**src/rtl/det_event_monitor.sv**
```systemverilog
// Event monitor for the sequence detector's Mealy det output:
// registers det, counts rising edges, measures spacing, raises a window alarm.
//
// Ports:
//   clk       rising-edge clock
//   reset     synchronous active-high reset
//   det       raw (possibly glitchy) detection flag
//   clr       synchronous clear of counters, gap and alarm
//   event_cnt saturating total event count
//   last_gap  cycles between the two most recent events (saturating)
//   gap_valid last_gap holds a real measurement
//   alarm     sticky threshold flag, equals (state == ALARM)
//   state     FSM state: IDLE=00, WIN=01, ALARM=10

module det_event_monitor #(
    parameter int CNT_W  = 8,
    parameter int GAP_W  = 8,
    parameter int WINDOW = 16,
    parameter int THRESH = 3
) (
    input  logic             clk,
    input  logic             reset,
    input  logic             det,
    input  logic             clr,
    output logic [CNT_W-1:0] event_cnt,
    output logic [GAP_W-1:0] last_gap,
    output logic             gap_valid,
    output logic             alarm,
    output logic [1:0]       state
);

    typedef enum logic [1:0] {
        IDLE  = 2'b00,
        WIN   = 2'b01,
        ALARM = 2'b10
    } state_t;

    localparam logic [CNT_W-1:0] WIN_LOAD = CNT_W'(WINDOW - 1);
    localparam logic [CNT_W:0]   THR      = (CNT_W+1)'(THRESH);
    localparam logic [CNT_W-1:0] CNT_MAX  = '1;
    localparam logic [GAP_W-1:0] GAP_MAX  = '1;

    // input stage
    logic det_q;
    logic det_d;
    logic ev;

    // gap measurement
    logic [GAP_W-1:0] gap_timer;
    logic             seen;

    // window FSM
    state_t           state_q;
    state_t           state_n;
    logic [CNT_W-1:0] win_timer;
    logic [CNT_W-1:0] win_timer_n;
    logic [CNT_W-1:0] win_evt;
    logic [CNT_W-1:0] win_evt_n;
    logic [CNT_W:0]   win_evt_inc;
    logic             thresh_hit;

    // det is registered twice so a glitch on the combinational Mealy
    // output cannot reach the counters; ev is the clean rising edge.
    always_ff @(posedge clk) begin
        if (reset) begin
            det_q <= 1'b0;
            det_d <= 1'b0;
        end else begin
            det_q <= det;
            det_d <= det_q;
        end
    end

    assign ev = det_q & ~det_d;

    always_ff @(posedge clk) begin
        if (reset || clr) begin
            event_cnt <= '0;
        end else if (ev && event_cnt != CNT_MAX) begin
            event_cnt <= event_cnt + CNT_W'(1);
        end
    end

    // The timer reloads to 1 on each event so that, one edge later,
    // it already reads the distance in edges from that event.
    always_ff @(posedge clk) begin
        if (reset || clr) begin
            gap_timer <= '0;
            last_gap  <= '0;
            gap_valid <= 1'b0;
            seen      <= 1'b0;
        end else if (ev) begin
            gap_timer <= GAP_W'(1);
            seen      <= 1'b1;
            if (seen) begin
                last_gap  <= gap_timer;
                gap_valid <= 1'b1;
            end
        end else if (gap_timer != GAP_MAX) begin
            gap_timer <= gap_timer + GAP_W'(1);
        end
    end

    // one extra bit so win_evt+1 cannot wrap before the compare
    assign win_evt_inc = {1'b0, win_evt} + (CNT_W+1)'(1);
    assign thresh_hit  = (win_evt_inc >= THR);

    always_comb begin
        state_n     = state_q;
        win_timer_n = win_timer;
        win_evt_n   = win_evt;
        case (state_q)
            IDLE: begin
                if (ev) begin
                    if (THRESH == 1) begin
                        state_n = ALARM;
                    end else begin
                        state_n     = WIN;
                        win_timer_n = WIN_LOAD;
                        win_evt_n   = CNT_W'(1);
                    end
                end
            end
            WIN: begin
                if (ev && thresh_hit) begin
                    state_n = ALARM;
                end else if (win_timer == '0) begin
                    if (ev) begin
                        // the boundary event opens the next window
                        win_timer_n = WIN_LOAD;
                        win_evt_n   = CNT_W'(1);
                    end else begin
                        state_n   = IDLE;
                        win_evt_n = '0;
                    end
                end else begin
                    if (ev) begin
                        win_evt_n = win_evt_inc[CNT_W-1:0];
                    end
                    win_timer_n = win_timer - CNT_W'(1);
                end
            end
            ALARM: begin
                state_n = ALARM;
            end
            default: begin
                state_n     = IDLE;
                win_timer_n = '0;
                win_evt_n   = '0;
            end
        endcase
    end

    always_ff @(posedge clk) begin
        if (reset || clr) begin
            state_q   <= IDLE;
            win_timer <= '0;
            win_evt   <= '0;
            alarm     <= 1'b0;
        end else begin
            state_q   <= state_n;
            win_timer <= win_timer_n;
            win_evt   <= win_evt_n;
            alarm     <= (state_n == ALARM);
        end
    end

    assign state = state_q;

endmodule

```
**config.mk**
```make
export PLATFORM = ihp-sg13g2
export DESIGN_NAME = det_event_monitor
export DESIGN_NICKNAME = d
export VERILOG_FILES = /design/src/rtl/det_event_monitor.sv
export SDC_FILE = /design/constraint.sdc
export NUM_CORES = 1
export LEC_CHECK = 0
export ABC_AREA = 1
export BUFFER_PORTS_ARGS = -buffer_cell sg13g2_buf_2
export CORE_ASPECT_RATIO = 1.5
export CORE_MARGIN = 20
export CORE_UTILIZATION = 35
export DETAILED_ROUTE_END_ITERATION = 8
export SYNTH_ARGS = -nofsm -noshare
export SYNTH_HDL_FRONTEND = slang
export SYNTH_SLANG_ARGS = --single-unit
```
**constraint.sdc**
```tcl
create_clock -name clk -period 1.6 [get_ports clk]
set_input_delay 0.08 -clock clk [delete_from_list [all_inputs] [get_ports clk]]
set_output_delay 0.08 -clock clk [all_outputs]
set_load 0.005 [all_outputs]
```
**ihp-sg13g2_excerpts/config.mk**
```make
# Some lines of ihp-sg13g2/config.mk
# The design's config.mk overrides what is set with ?=.
export DONT_USE_CELLS += \
sg13g2_lgcp_1 \
sg13g2_sighold \
sg13g2_slgcp_1 \
sg13g2_dfrbp_2
export IO_PLACER_V ?= Metal2
export IO_PLACER_H ?= Metal3
export MIN_ROUTING_LAYER    ?= Metal2
export MAX_ROUTING_LAYER    ?= Metal5
```
**ihp-sg13g2_excerpts/tech.lef**
```lef
# Some lines of ihp-sg13g2/lef/sg13g2_tech.lef
LAYER Metal2
  TYPE ROUTING ;
  DIRECTION VERTICAL ;
  PITCH 0.48 ;
  WIDTH 0.20 ;
END Metal2
LAYER Metal3
  TYPE ROUTING ;
  DIRECTION HORIZONTAL ;
  PITCH 0.42 ;
  WIDTH 0.20 ;
END Metal3
LAYER Metal4
  TYPE ROUTING ;
  DIRECTION VERTICAL ;
  PITCH 0.48 ;
  WIDTH 0.20 ;
END Metal4
LAYER Metal5
  TYPE ROUTING ;
  DIRECTION HORIZONTAL ;
  PITCH 0.42 ;
  WIDTH 0.20 ;
END Metal5
# Some lines of ihp-sg13g2/lef/sg13g2_stdcell.lef
SITE CoreSite
  CLASS CORE ;
  SIZE 0.48 BY 3.78 ;
END CoreSite
```
**ihp-sg13g2_excerpts/setRC.tcl**
```tcl
# Some lines of ihp-sg13g2/setRC.tcl
# kohm/um and pF/um, for estimates until the routed wires are extracted.
set_layer_rc -layer Metal2 -resistance 2.53519E-03 -capacitance 1.69121E-04
set_layer_rc -layer Metal3 -resistance 1.54329E-03 -capacitance 1.82832E-04
set_layer_rc -layer Metal4 -resistance 6.31424E-04 -capacitance 1.66454E-04
set_layer_rc -layer Metal5 -resistance 6.84051E-04 -capacitance 8.57431E-05
set_wire_rc -signal -resistance 2.07259E-03 -capacitance 1.73072E-04
set_wire_rc -clock -resistance 2.48603E-03 -capacitance 1.44812E-04
```
**ihp-sg13g2_excerpts/cells.lib**
```liberty
/* Excerpt of the cell library that the flow read, with its values unchanged. Cells: for some kinds
   of gate, the type with the most instances after synthesis of run 1. Some cells of the worst setup
   path after synthesis of run 1 are included. Delay tables are given for some arcs of that path.
   The other tables are samples, cut to their first index points. Other cells, attributes and tables
   are omitted. */
/* ihp-sg13g2/lib/sg13g2_stdcell_typ_1p20V_25C.lib */
library (sg13g2_stdcell_typ_1p20V_25C) {
  delay_model : table_lookup;
  capacitive_load_unit (1,pf);
  leakage_power_unit : "1pW";
  time_unit : "1ns";
  voltage_unit : "1V";
  nom_temperature : 25;
  nom_voltage : 1.2;
  operating_conditions (sg13g2_stdcell_typ_1p20V_25C) {
    process : 1;
    temperature : 25;
    voltage : 1.2;
  }
  lu_table_template (TIMING_DELAY_7x7ds1) {
    variable_1 : input_net_transition;
    variable_2 : total_output_net_capacitance;
  }
  power_lut_template (passive_POWER_7x1ds1) {
    variable_1 : input_transition_time;
  }
  cell (sg13g2_a21oi_1) {
    area : 9.072;
    cell_leakage_power : 114.477;
    pin (Y) {
      direction : "output";
      function : "!((A1*A2)+B1)";
    }
    pin (A1) {
      direction : "input";
      capacitance : 0.00301392;
    }
    pin (A2) {
      direction : "input";
      capacitance : 0.00304949;
    }
    pin (B1) {
      direction : "input";
      capacitance : 0.00287829;
    }
  }
  cell (sg13g2_dfrbpq_1) {
    area : 48.9888;
    cell_leakage_power : 510.516;
    pin (Q) {
      direction : "output";
      function : "IQ";
      timing () {
        related_pin : "CLK";
        timing_sense : non_unate;
        timing_type : rising_edge;
        cell_fall (TIMING_DELAY_7x7ds1) {
          index_1 ("0.0186, 0.0966, 0.174, 0.3294, 0.6408, 1.263, 2.5074");
          index_2 ("0.001, 0.0234, 0.039, 0.0648, 0.108, 0.18, 0.3");
          values ( \
            "0.154285, 0.209118, 0.243731, 0.300859, 0.396453, 0.555453, 0.820278", \
            "0.191894, 0.246853, 0.281603, 0.338701, 0.434144, 0.593605, 0.857955", \
            "0.217177, 0.272107, 0.306819, 0.363899, 0.459339, 0.618299, 0.883161", \
            "0.253708, 0.308658, 0.343414, 0.400468, 0.495945, 0.654813, 0.919667", \
            "0.304544, 0.359502, 0.394272, 0.451322, 0.546755, 0.705678, 0.97054", \
            "0.373717, 0.428682, 0.463415, 0.520528, 0.615938, 0.774976, 1.03977", \
            "0.460282, 0.51517, 0.549932, 0.607023, 0.702482, 0.861511, 1.12629" \
          );
        }
      }
    }
    pin (CLK) {
      direction : "input";
      capacitance : 0.00276968;
      internal_power () {
        rise_power (passive_POWER_7x1ds1) {
          index_1 ("0.0186, 0.0966, 0.174");
          values ( \
            "0.0110468, 0.0106605, 0.0106869" \
          );
        }
      }
    }
    pin (D) {
      direction : "input";
      capacitance : 0.00141962;
    }
    pin (RESET_B) {
      direction : "input";
      capacitance : 0.00508666;
    }
    ff (IQ,IQN) {
      clear : "RESET_B'";
      clocked_on : "CLK";
      next_state : "D";
    }
  }
  cell (sg13g2_nand2_1) {
    area : 7.2576;
    cell_leakage_power : 81.2456;
    pin (Y) {
      direction : "output";
      function : "!(A*B)";
    }
    pin (A) {
      direction : "input";
      capacitance : 0.00288593;
    }
    pin (B) {
      direction : "input";
      capacitance : 0.00297812;
    }
  }
  cell (sg13g2_nand2_2) {
    area : 10.8864;
    pin (Y) {
      direction : "output";
      function : "!(A*B)";
      timing () {
        related_pin : "A";
        timing_sense : negative_unate;
        timing_type : combinational;
        cell_rise (TIMING_DELAY_7x7ds1) {
          index_1 ("0.0186, 0.0966, 0.174, 0.3294, 0.6408, 1.263, 2.5074");
          index_2 ("0.001, 0.0468, 0.078, 0.1296, 0.216, 0.36, 0.6");
          values ( \
            "0.0204448, 0.0866931, 0.130066, 0.201709, 0.321519, 0.521535, 0.854174", \
            "0.0389719, 0.129352, 0.17423, 0.246253, 0.366263, 0.566894, 0.898911", \
            "0.0479238, 0.162963, 0.213153, 0.287989, 0.408361, 0.608127, 0.94122", \
            "0.0586559, 0.215349, 0.278572, 0.365618, 0.493871, 0.696396, 1.0294", \
            "0.0700427, 0.290943, 0.376267, 0.490198, 0.644725, 0.866484, 1.20814", \
            "0.0791267, 0.387389, 0.510154, 0.665455, 0.870482, 1.14542, 1.53377", \
            "0.0791996, 0.503868, 0.678895, 0.90381, 1.19155, 1.56492, 2.05927" \
          );
        }
      }
    }
    pin (A) {
      direction : "input";
      capacitance : 0.00559162;
    }
    pin (B) {
      direction : "input";
      capacitance : 0.00571313;
    }
  }
}
```
The excerpt's cells in the synthesized netlist of run 1
Instances and area: dfrbpq_1 (number 46, area of all instances 2253.5 um^2); a21oi_1 (number 37, area of all instances 335.7 um^2); nand2_1 (number 36, area of all instances 261.3 um^2); nand2_2 (number 5, area of all instances 54.4 um^2); types not in the excerpt (19) (number 141, area of all instances 1193.9 um^2); all cells (number 265, area of all instances 4098.7 um^2).

Cell delays on the worst setup path before layout of run 1
Ideal clock, no wire load.

Kind: flip-flop to flip-flop. Clock arrival at the launching flip-flop: 0.0000 ns.

Arc by arc: dfrbpq_1 (timing arc CLK to Q, edges rise to fall, input slew 0.0000 ns, fanout 4, load 0.0148 pF, cell delay 0.1790 ns); nor2_2 (timing arc A to Y, edges fall to rise, input slew 0.0540 ns, fanout 4, load 0.0142 pF, cell delay 0.0913 ns); nand3_1 (timing arc A to Y, edges rise to fall, input slew 0.0805 ns, fanout 4, load 0.0141 pF, cell delay 0.1494 ns); nor3_2 (timing arc C to Y, edges fall to rise, input slew 0.1437 ns, fanout 3, load 0.0088 pF, cell delay 0.1160 ns); nand3_1 (timing arc A to Y, edges rise to fall, input slew 0.1083 ns, fanout 5, load 0.0201 pF, cell delay 0.2003 ns); nand3_1 (timing arc A to Y, edges fall to rise, input slew 0.1912 ns, fanout 1, load 0.0057 pF, cell delay 0.0857 ns); nand2_2 (timing arc A to Y, edges rise to fall, input slew 0.0693 ns, fanout 2, load 0.0064 pF, cell delay 0.0548 ns); buf_4 (timing arc A to X, edges fall to fall, input slew 0.0407 ns, fanout 10, load 0.0330 pF, cell delay 0.0953 ns); nand2_2 (timing arc A to Y, edges fall to rise, input slew 0.0403 ns, fanout 1, load 0.0057 pF, cell delay 0.0331 ns); nand2_2 (timing arc A to Y, edges rise to fall, input slew 0.0284 ns, fanout 1, load 0.0055 pF, cell delay 0.0404 ns); nor2_2 (timing arc B to Y, edges fall to rise, input slew 0.0308 ns, fanout 1, load 0.0014 pF, cell delay 0.0356 ns).

Arrival: 1.0809 ns. Required time: 1.4822 ns. Path slack: 0.4013 ns.

==> PnR_summary.wiki, run 1 <==
{| class="wikitable"
! Metric !! Value
|-
| Leakage || 0.415 uW
|-
| Number of max-fanout violations in the final report || 0
|-
| Most frequent cells in the layout || sg13g2_dfrbpq_1, sg13g2_tiehi, sg13g2_a21oi_1
|-
| Detailed-route wire length || between 6000 and 7000 microns
|-
| Area share of the leading cell type in the synthesized netlist || between 50% and 60%
|-
| Mapped Cells || ~270
|-
| Setup Skew || ~0.0047 ns
|-
| Routed wire length per instance || 18.7 microns
|-
| Clock-pin slew of the registers on the worst-case setup and hold paths || around 0.040 ns
|-
| Worst IR Drop VDD || just over 0.005 V
|-
| Well-tap cell count || 0
|-
| Cell Area, Placed || 4660 sq um
|-
| Cell type with the highest aggregate area in the netlist || sg13g2_dfrbpq_1
|-
| Critical Path RT || about 1.7 ns
|-
| XOR/XNOR share of the synthesized area || approximately 2.5%
|-
| Slew at the pin closest to its max-slew limit || 0.264 ns
|-
| Final std cells w/o fill || between 300 and 400
|-
| Final global-route overflow total || 0
|-
| Half-perimeter wire length of the detailed placement result || about 5100 microns
|-
| R2R setup slack || 0.24 ns
|-
| Level count of the clock H-tree || 3
|-
| Post-synthesis compound-gate area fraction || roughly an eighth
|-
| Post-route setup TNS || 0 ns
|-
| Vias after detailed routing || 1818
|-
| Total global routing track utilization || 4.53%
|-
| Average via count per standard cell || around 5.2
|-
| Kind of end point of the critical path || flop
|-
| Post-layout minimum cycle time || roughly 1.4 ns
|-
| Post-synthesis area per instance || between 15 and 20 sq um
|-
| Distinct cells, synth || 23
|-
| Global-route wire length before repair || about 11000 microns
|-
| Number of maximum-capacitance violations || 0
|-
| Hold-fix buffer count after cts || 2
|-
| Share of layout cells above drive strength 1 || between 10% and 20%
|-
| Largest driver fanout on the critical path || 6
|-
| Setup repair after global routing missed its margin || false
|-
| Class of the worst hold path || primary input to flop
|-
| Synthesized-area fraction occupied by and/or/nand/nor cells || 22.6%
|-
| Final weighted congestion in routability-driven placement || slightly below 0.5
|-
| Maximum number of pins on one net before global-route repair || 9
|-
| Share of the clock period used by the worst path || a little over four fifths
|-
| DRT antenna net count || 0
|-
| Layout Utilization || 42.8%
|-
| Ys flop type || sg13g2_dfrbpq_1
|-
| Final Slew Violations || 0
|-
| Yosys synthesis warning count || 1
|-
| Dominant combinational cell family by area after synthesis || simple AND/OR/NAND/NOR gates
|-
| Total clock buffers created by CTS || 9
|-
| Post-layout nets || about 360
|-
| Largest buffer count on any clock path || 2
|-
| Worst slew margin relative to its limit || between 80% and 90%
|-
| Arrival time of the worst setup path || approximately 1.5 ns
|-
| Die Y || approximately 170 microns
|-
| Gates resized, CTS repair || 0
|-
| Die area || between 20000 and 25000 sq um
|-
| Starting density of the core || ~36%
|-
| Outcome || complete, no violations
|-
| Area Growth Syn to Fin || 18.0%
|-
| Number of setup buffers added after CTS || 0
|-
| Final Hold Viols || 0
|-
| Finished Cell Area || approximately 4800 sq um
|-
| Ports placed on the boundary || 24
|-
| Number of filler instances in the final layout || slightly above 700
|-
| Final Setup Violations || 0
|-
| Flip-flop and latch count after synthesis || 46
|-
| Syn Std Cell Area || 4100 sq um
|-
| Ranking of synthesized cells by area || sg13g2_dfrbpq_1, sg13g2_a21oi_1, sg13g2_nand2_1, sg13g2_nor2_1, sg13g2_inv_1
|-
| Number of global-route vias before repair || around 1800
|-
| # clock sinks || 46
|-
| CTS root buf || sg13g2_buf_4
|-
| Number of cells in the design after placement || 340
|-
| Worst setup path category || flop to flop
|-
| Initial DRT Pass Iterations || 4
|-
| Clock insertion delay at the later pin of the skew report || between 0.2 and 0.25 ns
|-
| Sequential area share after synthesis || between 50 and 60%
|-
| Clock tree from TritonCTS || built
|-
| Worst setup SP type || flop
|-
| Power per cell area || between 400 and 500 nW/um^2
|-
| Core footprint || 11300 sq um
|-
| Initial antenna violation count || 0
|-
| Max Clk Rate || 736 MHz
|-
| Iteration-0 DRC Markers || slightly below 70
|-
| Site row count || 34
|-
| Width of the die || approximately 130 microns
|-
| Post-detailed-route DRC marker count || 0
|-
| Number of I/O port buffers || 23
|-
| Proportion of synthesized area in mux cells || 0%
|-
| Number of diodes added for antenna fixing || 0
|}
## per-stage QoR
stage	hold WS, ns	power (uW)	setup slack, ns
after global placement	0.207	1730	0.293
after CTS	0.172	2190	0.225
after global routing	0.190	2250	0.0788
after detailed placement	0.210	1730	0.248
after floorplan	0.133	1700	0.401
final	0.180	2180	0.241
## critical path, cell delays in order, from the launching register on
cell	delay [ns]
sg13g2_dfrbpq_1	0.21
sg13g2_nand2_1	0.13
sg13g2_nor3_2	0.15
sg13g2_nand3_1	0.17
sg13g2_nor2_1	0.11
sg13g2_inv_1	0.05
sg13g2_nand2_1	0.06
sg13g2_nand2_2	0.12
sg13g2_inv_2	0.08
sg13g2_nor2_1	0.05
sg13g2_nor3_1	0.10
## synth_stat cells (2+ instances only)
library cell and number:
sg13g2_o21ai_1 19, sg13g2_inv_1 34, sg13g2_dfrbpq_1 46, sg13g2_nor2_2 6, sg13g2_buf_1 4, sg13g2_nand2_1 36
sg13g2_inv_2 3, sg13g2_nor3_2 2, sg13g2_nor2b_1 6, sg13g2_nand3_1 5, sg13g2_nor3_1 12, sg13g2_xnor2_1 7
sg13g2_nand2_2 5, sg13g2_and3_1 4, sg13g2_nor2_1 32, sg13g2_a21oi_1 37
## layout make-up
cell class / instances / area, sq um / share of cell area (%)
repair buffers: 38 / 336 / 6.94
clock buffers: 9 / 131 / 2.70
clock inverters: 2 / 10.9 / 0.225
tie cells: 46 / 334 / 6.90
flip-flops and latches: 46 / 2250 / 46.6
multi-input cells: 175 / 1560 / 32.3
inverters: 37 / 207 / 4.28
## state kept, by name, indices dropped and copies added, names as in the netlist
register and count:
win_evt 8, det_d 1, alarm 1, last_gap 8, state 1, gap_valid 1, event_cnt 8, det_q 1
win_timer 8, seen 1, gap_timer 8
## path summary, 6_finish.rpt
kind                                   start      endpoint  cells after the start
worst max-delay path            event_cnt[1]  event_cnt[4]                     10
worst min-delay path                     clr  gap_timer[4]                      4
worst max register to register  event_cnt[1]  event_cnt[4]                     10
worst min register to register  win_timer[7]  win_timer[7]                      2
## logic make-up (layout without fill, tap and decap cells)
logic type,after synthesis,after routing
and+or+nand+nor,110,110
DFF,46,46
other,1,46
xor gates and xnor gates,7,7
buffers and inverters,43,86
AOI/OAI and AO/OA,58,58
## metal layers
layer | vias to the layer above | part of all wire [%] | GRT usage, % | wire, microns
Metal1 | 1017 | - | - | -
Metal3 | 19 | 38 | 5.97 | 2500
Metal4 | 0 | 1.6 | 0 | 108
Metal2 | 782 | 60 | 13.0 | 3990
Metal5 | - | 0 | 0 | 0
## power by group
group / total [uW] / switching [uW] / internal (uW)
combinational: 132 / 88.5 / 43.8
clock: 459 / 249 / 210
sequential: 1580 / 8.83 / 1570
No activity file was read; power rests on OpenSTA's default activity.
==> run 2, diff against run 1 <==
--- a/config.mk
+++ b/config.mk
@@ -5,7 +5,7 @@
 export SDC_FILE = /design/constraint.sdc
 export NUM_CORES = 1
 export LEC_CHECK = 0
-export ABC_AREA = 1
+export ABC_AREA = 0
 export BUFFER_PORTS_ARGS = -buffer_cell sg13g2_buf_2
 export CORE_ASPECT_RATIO = 1.5
 export CORE_MARGIN = 20
==> constraint.sdc (replaced) <==
create_clock -name clk -period 1.26 [get_ports clk]
set_input_delay 0.063 -clock clk [delete_from_list [all_inputs] [get_ports clk]]
set_output_delay 0.063 -clock clk [all_outputs]
set_load 0.005 [all_outputs]
==> run 2 against run 1 <==
Final cell count is 2.3% lower. Sequential power is 27% higher. Fmax is 12% higher. Register-to-register slack worse by 0.20 ns.
==> PnR_summary.wiki, run 2 <==
{| class="wikitable"
! Metric !! Value
|-
| Clock insertion delay at the later pin of the skew report || approximately 0.23 ns
|-
| Site row count || 34
|-
| Die area || approximately 22000 sq um
|-
| Number of cells in the design after placement || around 330
|-
| Worst setup path category || flop to flop
|-
| Critical Path RT || about 1.4 ns
|-
| Routed wire length per instance || 20.1 microns
|-
| Worst hold slack across all endpoints || 0.138 ns
|-
| Setup Skew || ~0.0065 ns
|-
| Sequential area share after synthesis || a little over half
|-
| Ports placed on the boundary || 24
|-
| Most instantiated library cell after synthesis || sg13g2_dfrbpq_1
|-
| Flip-flop and latch count after synthesis || 46
|-
| Post-layout nets || 349
|-
| Maximum number of pins on one net before global-route repair || 9
|-
| Level count of the clock H-tree || 3
|-
| Ys flop type || sg13g2_dfrbpq_1
|-
| Share of layout cells above drive strength 1 || roughly 11%
|-
| Total global routing track utilization || under 10%
|-
| DRT antenna net count || 0
|-
| Final Setup Violations || 0
|-
| Iteration-0 DRC Markers || just under 90
|-
| Die Y || 173 microns
|-
| Largest driver fanout on the critical path || 5
|-
| Share of the clock period used by the worst path || a little over nine tenths
|-
| Syn Std Cell Area || a little over 4000 sq um
|-
| Average via count per standard cell || about 5.7
|-
| Mapped Cells || around 250
|-
| Detailed-route wire length || about 6900 microns
|-
| Global-route wire length before repair || 11200 microns
|-
| Final std cells w/o fill || around 350
|-
| Cell Area, Placed || between 4000 and 5000 sq um
|-
| Final weighted congestion in routability-driven placement || 0.453
|-
| Outcome || complete, no violations
|-
| Largest buffer count on any clock path || 2
|-
| Worst setup SP type || flop
|-
| Area of the multi-input gates || approximately 1700 sq um
|-
| Power per cell area || approximately 550 nW/um^2
|-
| Core footprint || 11400 sq um
|-
| Setup repair after global routing missed its margin || true
|-
| Post-layout worst setup margin || approximately 0.045 ns
|-
| Post-detailed-route DRC marker count || 0
|-
| Half-perimeter wire length of the detailed placement result || about 5400 microns
|-
| Yosys synthesis warning count || 1
|-
| Number of global-route vias before repair || about 1900
|-
| Number of max-fanout violations in the final report || 0
|-
| Final Hold Viols || 0
|-
| Starting density of the core || around 36%
|-
| Number of I/O port buffers || 23
|-
| Number of diodes added for antenna fixing || 0
|-
| Initial DRT Pass Iterations || 4
|-
| # clock sinks || 46
|-
| Number of maximum-capacitance violations || 0
|-
| Worst slew margin relative to its limit || between 80% and 90%
|-
| Class of the worst hold path || primary input to flop
|-
| Area share of the leading cell type in the synthesized netlist || ~55%
|-
| CTS root buf || sg13g2_buf_4
|-
| Initial antenna violation count || 0
|-
| Number of filler instances in the final layout || 697
|-
| Most frequent cells in the layout || sg13g2_dfrbpq_1, sg13g2_tiehi, sg13g2_nand2_1
|-
| Post-synthesis area per instance || roughly 16 sq um
|-
| Area Growth Syn to Fin || 19.6%
|-
| Arrival time of the worst setup path || ~1.3 ns
|-
| Leakage || between 0.4 and 0.5 uW
|-
| Distinct cells, synth || 28
|-
| Clock-pin slew of the registers on the worst-case setup and hold paths || roughly 0.050 ns
|-
| Final Slew Violations || 0
|-
| Max Clk Rate || 823 MHz
|-
| Post-layout minimum cycle time || approximately 1.2 ns
|-
| Well-tap cell count || 0
|-
| Commonest cells in the netlist || sg13g2_dfrbpq_1, sg13g2_nand2_1, sg13g2_a21oi_1
|-
| Finished Cell Area || about 5000 sq um
|-
| Worst IR Drop VDD || 0.00383 V
|-
| Final global-route overflow total || 0
|-
| Setup slack after placement || between 0.05 and 0.06 ns
|-
| Total clock buffers created by CTS || 9
|-
| Slew at the pin closest to its max-slew limit || 0.368 ns
|-
| Vias after detailed routing || 1967
|-
| Ranking of synthesized cells by area || sg13g2_dfrbpq_1, sg13g2_a21oi_1, sg13g2_nand2_1, sg13g2_o21ai_1, sg13g2_nor2_1
|-
| Width of the die || between 100 and 150 microns
|-
| Kind of end point of the critical path || flop
|-
| Clock tree from TritonCTS || built
|-
| Cell type with the highest aggregate area in the netlist || sg13g2_dfrbpq_1
|-
| Register area || around 2300 sq um
|}
run 2: cell types whose count changed in the layout (fill, tap and decap cells not counted), moves of 5 or more:
cell and change:
sg13g2_a21oi_1 -9, sg13g2_and2_1 +13, sg13g2_buf_1 +8, sg13g2_inv_1 -20, sg13g2_nand2_1 -5, sg13g2_nand2_2 -5
sg13g2_nand3_1 +6, sg13g2_nor2_1 -11, sg13g2_nor2_2 -5, sg13g2_xnor2_1 -7, sg13g2_xor2_1 +6
run 2: worst paths after layout:
check        depth (start not counted)    startpoint            to  slack [ns]
max                                  5  win_timer[1]  win_timer[0]        0.04
min                                  3           clr  event_cnt[7]        0.14
max reg2reg                          5  win_timer[1]  win_timer[0]        0.04
min reg2reg                          1         det_q         det_d        0.29
run 2: report_power, final:
| group | switching (uW) | total (uW) | internal (uW) |
|---|---|---|---|
| Sequential | 10.3 | 2000 | 1990 |
| Combinational | 76.7 | 119 | 42.8 |
| Clock | 318 | 586 | 267 |
run 2: final cells by class:
cell class                      count  area share, %
Sequential cell                    46           45.6
Multi-Input combinational cell    181           35.1
Timing Repair Buffer               47           8.15
Tie cell                           46           6.75
Clock buffer                        9           2.64
Inverter                           14           1.54
Clock inverter                      2          0.220
run 2: stage by stage:
step	utilization, %	power, uW	TNS [ns]
finish	43.5	2700	0
CTS	43.2	2720	0
global route	43.5	2800	-0.0177
detailed placement	41.7	2140	0
floorplan	-	2100	0
global placement	41.7	2140	0
run 2: kinds of logic after synthesis:
group,after synthesis,synth area share (%)
xor+xnor,6,2.11
other cells,1,0.176
compound gates,55,12.9
simple gates,118,25.9
buf+inv,23,3.56
mux,2,0.878
flops,46,54.5
run 2: layer usage:
metal   track usage [%]  up-vias  share of wire, %  routed length, microns
Metal5                0        -                 0                       0
Metal4            0.162        0               4.3                     300
Metal3             6.54       49                39                    2730
Metal2             12.0      870                56                    3920
Metal1                -     1048                 -                       -
run 2: repair_timing:
| action | CTS | global route |
|---|---|---|
| setup endpoints to repair | 0 | 9 |
| resized for setup | 0 | 2 |
| setup buffers | 0 | 3 |
| endpoints found under the hold margin | 2 | 0 |
| hold buffers | 2 | 0 |
run 2: critical path: stages, from the launching register on:
cell and delay (ns):
sg13g2_dfrbpq_1 0.22, sg13g2_or4_1 0.23, sg13g2_or4_1 0.21, sg13g2_nor4_2 0.19, sg13g2_nor2_2 0.09, sg13g2_a221oi_1 0.13
==> run 3, diff against run 2 <==
--- a/config.mk
+++ b/config.mk
@@ -11,6 +11,7 @@
 export CORE_MARGIN = 20
 export CORE_UTILIZATION = 35
 export DETAILED_ROUTE_END_ITERATION = 8
+export PLACE_DENSITY = 0.57
 export SYNTH_ARGS = -nofsm -noshare
 export SYNTH_HDL_FRONTEND = slang
 export SYNTH_SLANG_ARGS = --single-unit
==> run 3 against run 2 <==
Sequential power hardly changed. Design area increased by 0.66%. Via count up 0.92%.
==> PnR_summary.wiki, run 3 (synthesis gave the netlist of run 2 again) <==
{| class="wikitable"
! Metric !! Value
|-
| Outcome || complete, no violations
|-
| Number of filler instances in the final layout || 721
|-
| Most common cell after layout, fill and taps aside || sg13g2_tiehi
|-
| Area of the multi-input gates || about 1800 sq um
|-
| CTS root buf || sg13g2_buf_4
|-
| Initial DRT Pass Iterations || 4
|-
| Die area || 22300 sq um
|-
| Post-route setup TNS || 0 ns
|-
| Starting density of the core || 36.4%
|-
| Well-tap cell count || 0
|-
| Number of max-fanout violations in the final report || 0
|-
| Average via count per standard cell || around 5.7
|-
| Critical Path RT || ~1.4 ns
|-
| Global-route wire length before repair || 11900 microns
|-
| Width of the die || between 100 and 150 microns
|-
| Kind of end point of the critical path || flop
|-
| Clock-pin slew of the registers on the worst-case setup and hold paths || roughly 0.050 ns
|-
| Final Hold Viols || 0
|-
| Clock insertion delay at the later pin of the skew report || approximately 0.23 ns
|-
| Crit path max-delay cell type || sg13g2_dfrbpq_1
|-
| Setup Skew || between 0.005 and 0.006 ns
|-
| Final Setup Violations || 0
|-
| Worst IR Drop VDD || between 0.004 and 0.005 V
|-
| Share of layout cells above drive strength 1 || 13.0%
|-
| Kind of cell adding the most delay to the critical path || compound AO/OA/AOI/OAI gates
|-
| Buffers & Inverters on Critical Path || 2
|-
| Number of diodes added for antenna fixing || 0
|-
| Worst slew margin relative to its limit || between 80 and 90%
|-
| Level count of the clock H-tree || 3
|-
| Die Y || 173 microns
|-
| DRT antenna net count || 0
|-
| Post-layout nets || 350
|-
| Worst setup path category || flop to flop
|-
| Cell Chain, Critical Path || buf_1, o21ai_1, a221oi_1, buf_1, and2_1, and2_1
|-
| Post-detailed-route DRC marker count || 0
|-
| Slew at the pin closest to its max-slew limit || 0.301 ns
|-
| Post-layout minimum cycle time || roughly 1.2 ns
|-
| Cell Area, Placed || 4750 sq um
|-
| Largest driver fanout on the critical path || 8
|-
| Max Clk Rate || between 800 and 900 MHz
|-
| Vias after detailed routing || between 1500 and 2000
|-
| Clock tree from TritonCTS || built
|-
| Most frequent cells in the layout || sg13g2_tiehi, sg13g2_dfrbpq_1, sg13g2_nand2_1
|-
| Power per cell area || approximately 540 nW/um^2
|-
| Detailed-route wire length || 7370 microns
|-
| Final global-route overflow total || 0
|-
| Total global routing track utilization || around 4.8%
|-
| Total clock buffers created by CTS || 9
|-
| Site row count || 34
|-
| Area Growth Syn to Fin || 20.4%
|-
| Class of the worst hold path || primary input to flop
|-
| Finished Cell Area || between 4000 and 5000 sq um
|-
| Leakage || 0.408 uW
|-
| Initial antenna violation count || 0
|-
| Number of I/O port buffers || 23
|-
| Ports placed on the boundary || 24
|-
| Peak per-stage delay on the critical path || 0.27 ns
|-
| Routed wire length per instance || 21.3 microns
|-
| Core footprint || between 10000 and 15000 sq um
|-
| Maximum number of pins on one net before global-route repair || 9
|-
| Worst setup SP type || flop
|-
| # clock sinks || 46
|-
| Register area || 2260 sq um
|-
| Largest buffer count on any clock path || 2
|-
| Iteration-0 DRC Markers || about 130
|-
| Number of global-route vias before repair || a little under 2000
|-
| Arrival time of the worst setup path || about 1.4 ns
|-
| Final weighted congestion in routability-driven placement || about 0.45
|-
| Number of maximum-capacitance violations || 0
|-
| Final Slew Violations || 0
|-
| Half-perimeter wire length of the detailed placement result || around 5700 microns
|-
| Share of the clock period used by the worst path || roughly 98%
|}
run 3: changes by cell type in the layout (fill, tap and decap cells not counted):
| cell | delta |
|---|---|
| sg13g2_buf_2 | +3 |
| sg13g2_nor4_2 | +1 |
| sg13g2_dfrbpq_1 | -1 |
| sg13g2_dfrbpq_2 | +1 |
| sg13g2_nor3_2 | +1 |
| sg13g2_nor3_1 | -1 |
| sg13g2_buf_1 | -2 |
| sg13g2_nor4_1 | -1 |
run 3: power by group:
group | total [uW] | switching, uW | internal (uW)
clock | 580 | 313 | 267
sequential | 2000 | 9.23 | 1990
combinational | 126 | 82.0 | 44.5
total | 2700 | 404 | 2300
run 3: per-stage QoR:
step	hold slack (ns)	utilization (%)	worst slack, ns	power, uW	instances
6_report	0.147	43.8	0.0211	2700	346
5_1_grt	0.155	43.8	-0.0495	2800	346
4_1_cts	0.143	43.4	0.0253	2730	344
3_5_place_dp	0.199	41.9	0.0419	2140	331
3_3_place_gp	0.197	41.9	-0.000128	2140	331
2_1_floorplan	0.116	-	0.177	2100	296
run 3: final cells by class:
cell class / count / area share (%)
flip-flops and latches: 46 / 45.3
repair buffers: 48 / 8.35
inverters: 14 / 1.53
clock inverters: 2 / 0.219
tie cells: 46 / 6.71
clock buffers: 9 / 2.63
multi-input cells: 181 / 35.2
run 3: path summary, 6_finish.rpt:
| check | endpoint | slack (ns) | from | cells after the start |
|---|---|---|---|---|
| worst max register to register | win_evt[3] | 0.02 | state[0] | 6 |
| worst max-delay path | win_evt[3] | 0.02 | state[0] | 6 |
| worst min-delay path | win_evt[0] | 0.15 | clr | 4 |
| worst min register to register | gap_valid | 0.29 | gap_valid | 2 |
run 3: tightest hold or removal path: cells and delay by family:
| family | cells | cell delay (ns) |
|---|---|---|
| AND/OR/NAND/NOR | 2 | 0.18 |
| buffers and inverters | 1 | 0.06 |
| AO/OA/AOI/OAI | 1 | 0.05 |
run 3: routing by layer:
layer,vias up,wire [microns],track usage [%],share of wire [%]
Metal4,2,203,0.142,2.8
Metal5,-,11,0,0.15
Metal2,883,4380,13.1,59
Metal1,1048,-,-,-
Metal3,52,2770,6.56,38
run 3: what timing repair did:
action / CTS / global route
hold buffers: 2 / 0
gates resized for setup: 0 / 5
hold endpoints to repair: 2 / 0
endpoints found under the setup margin: 0 / 7
setup buffers: 0 / 2
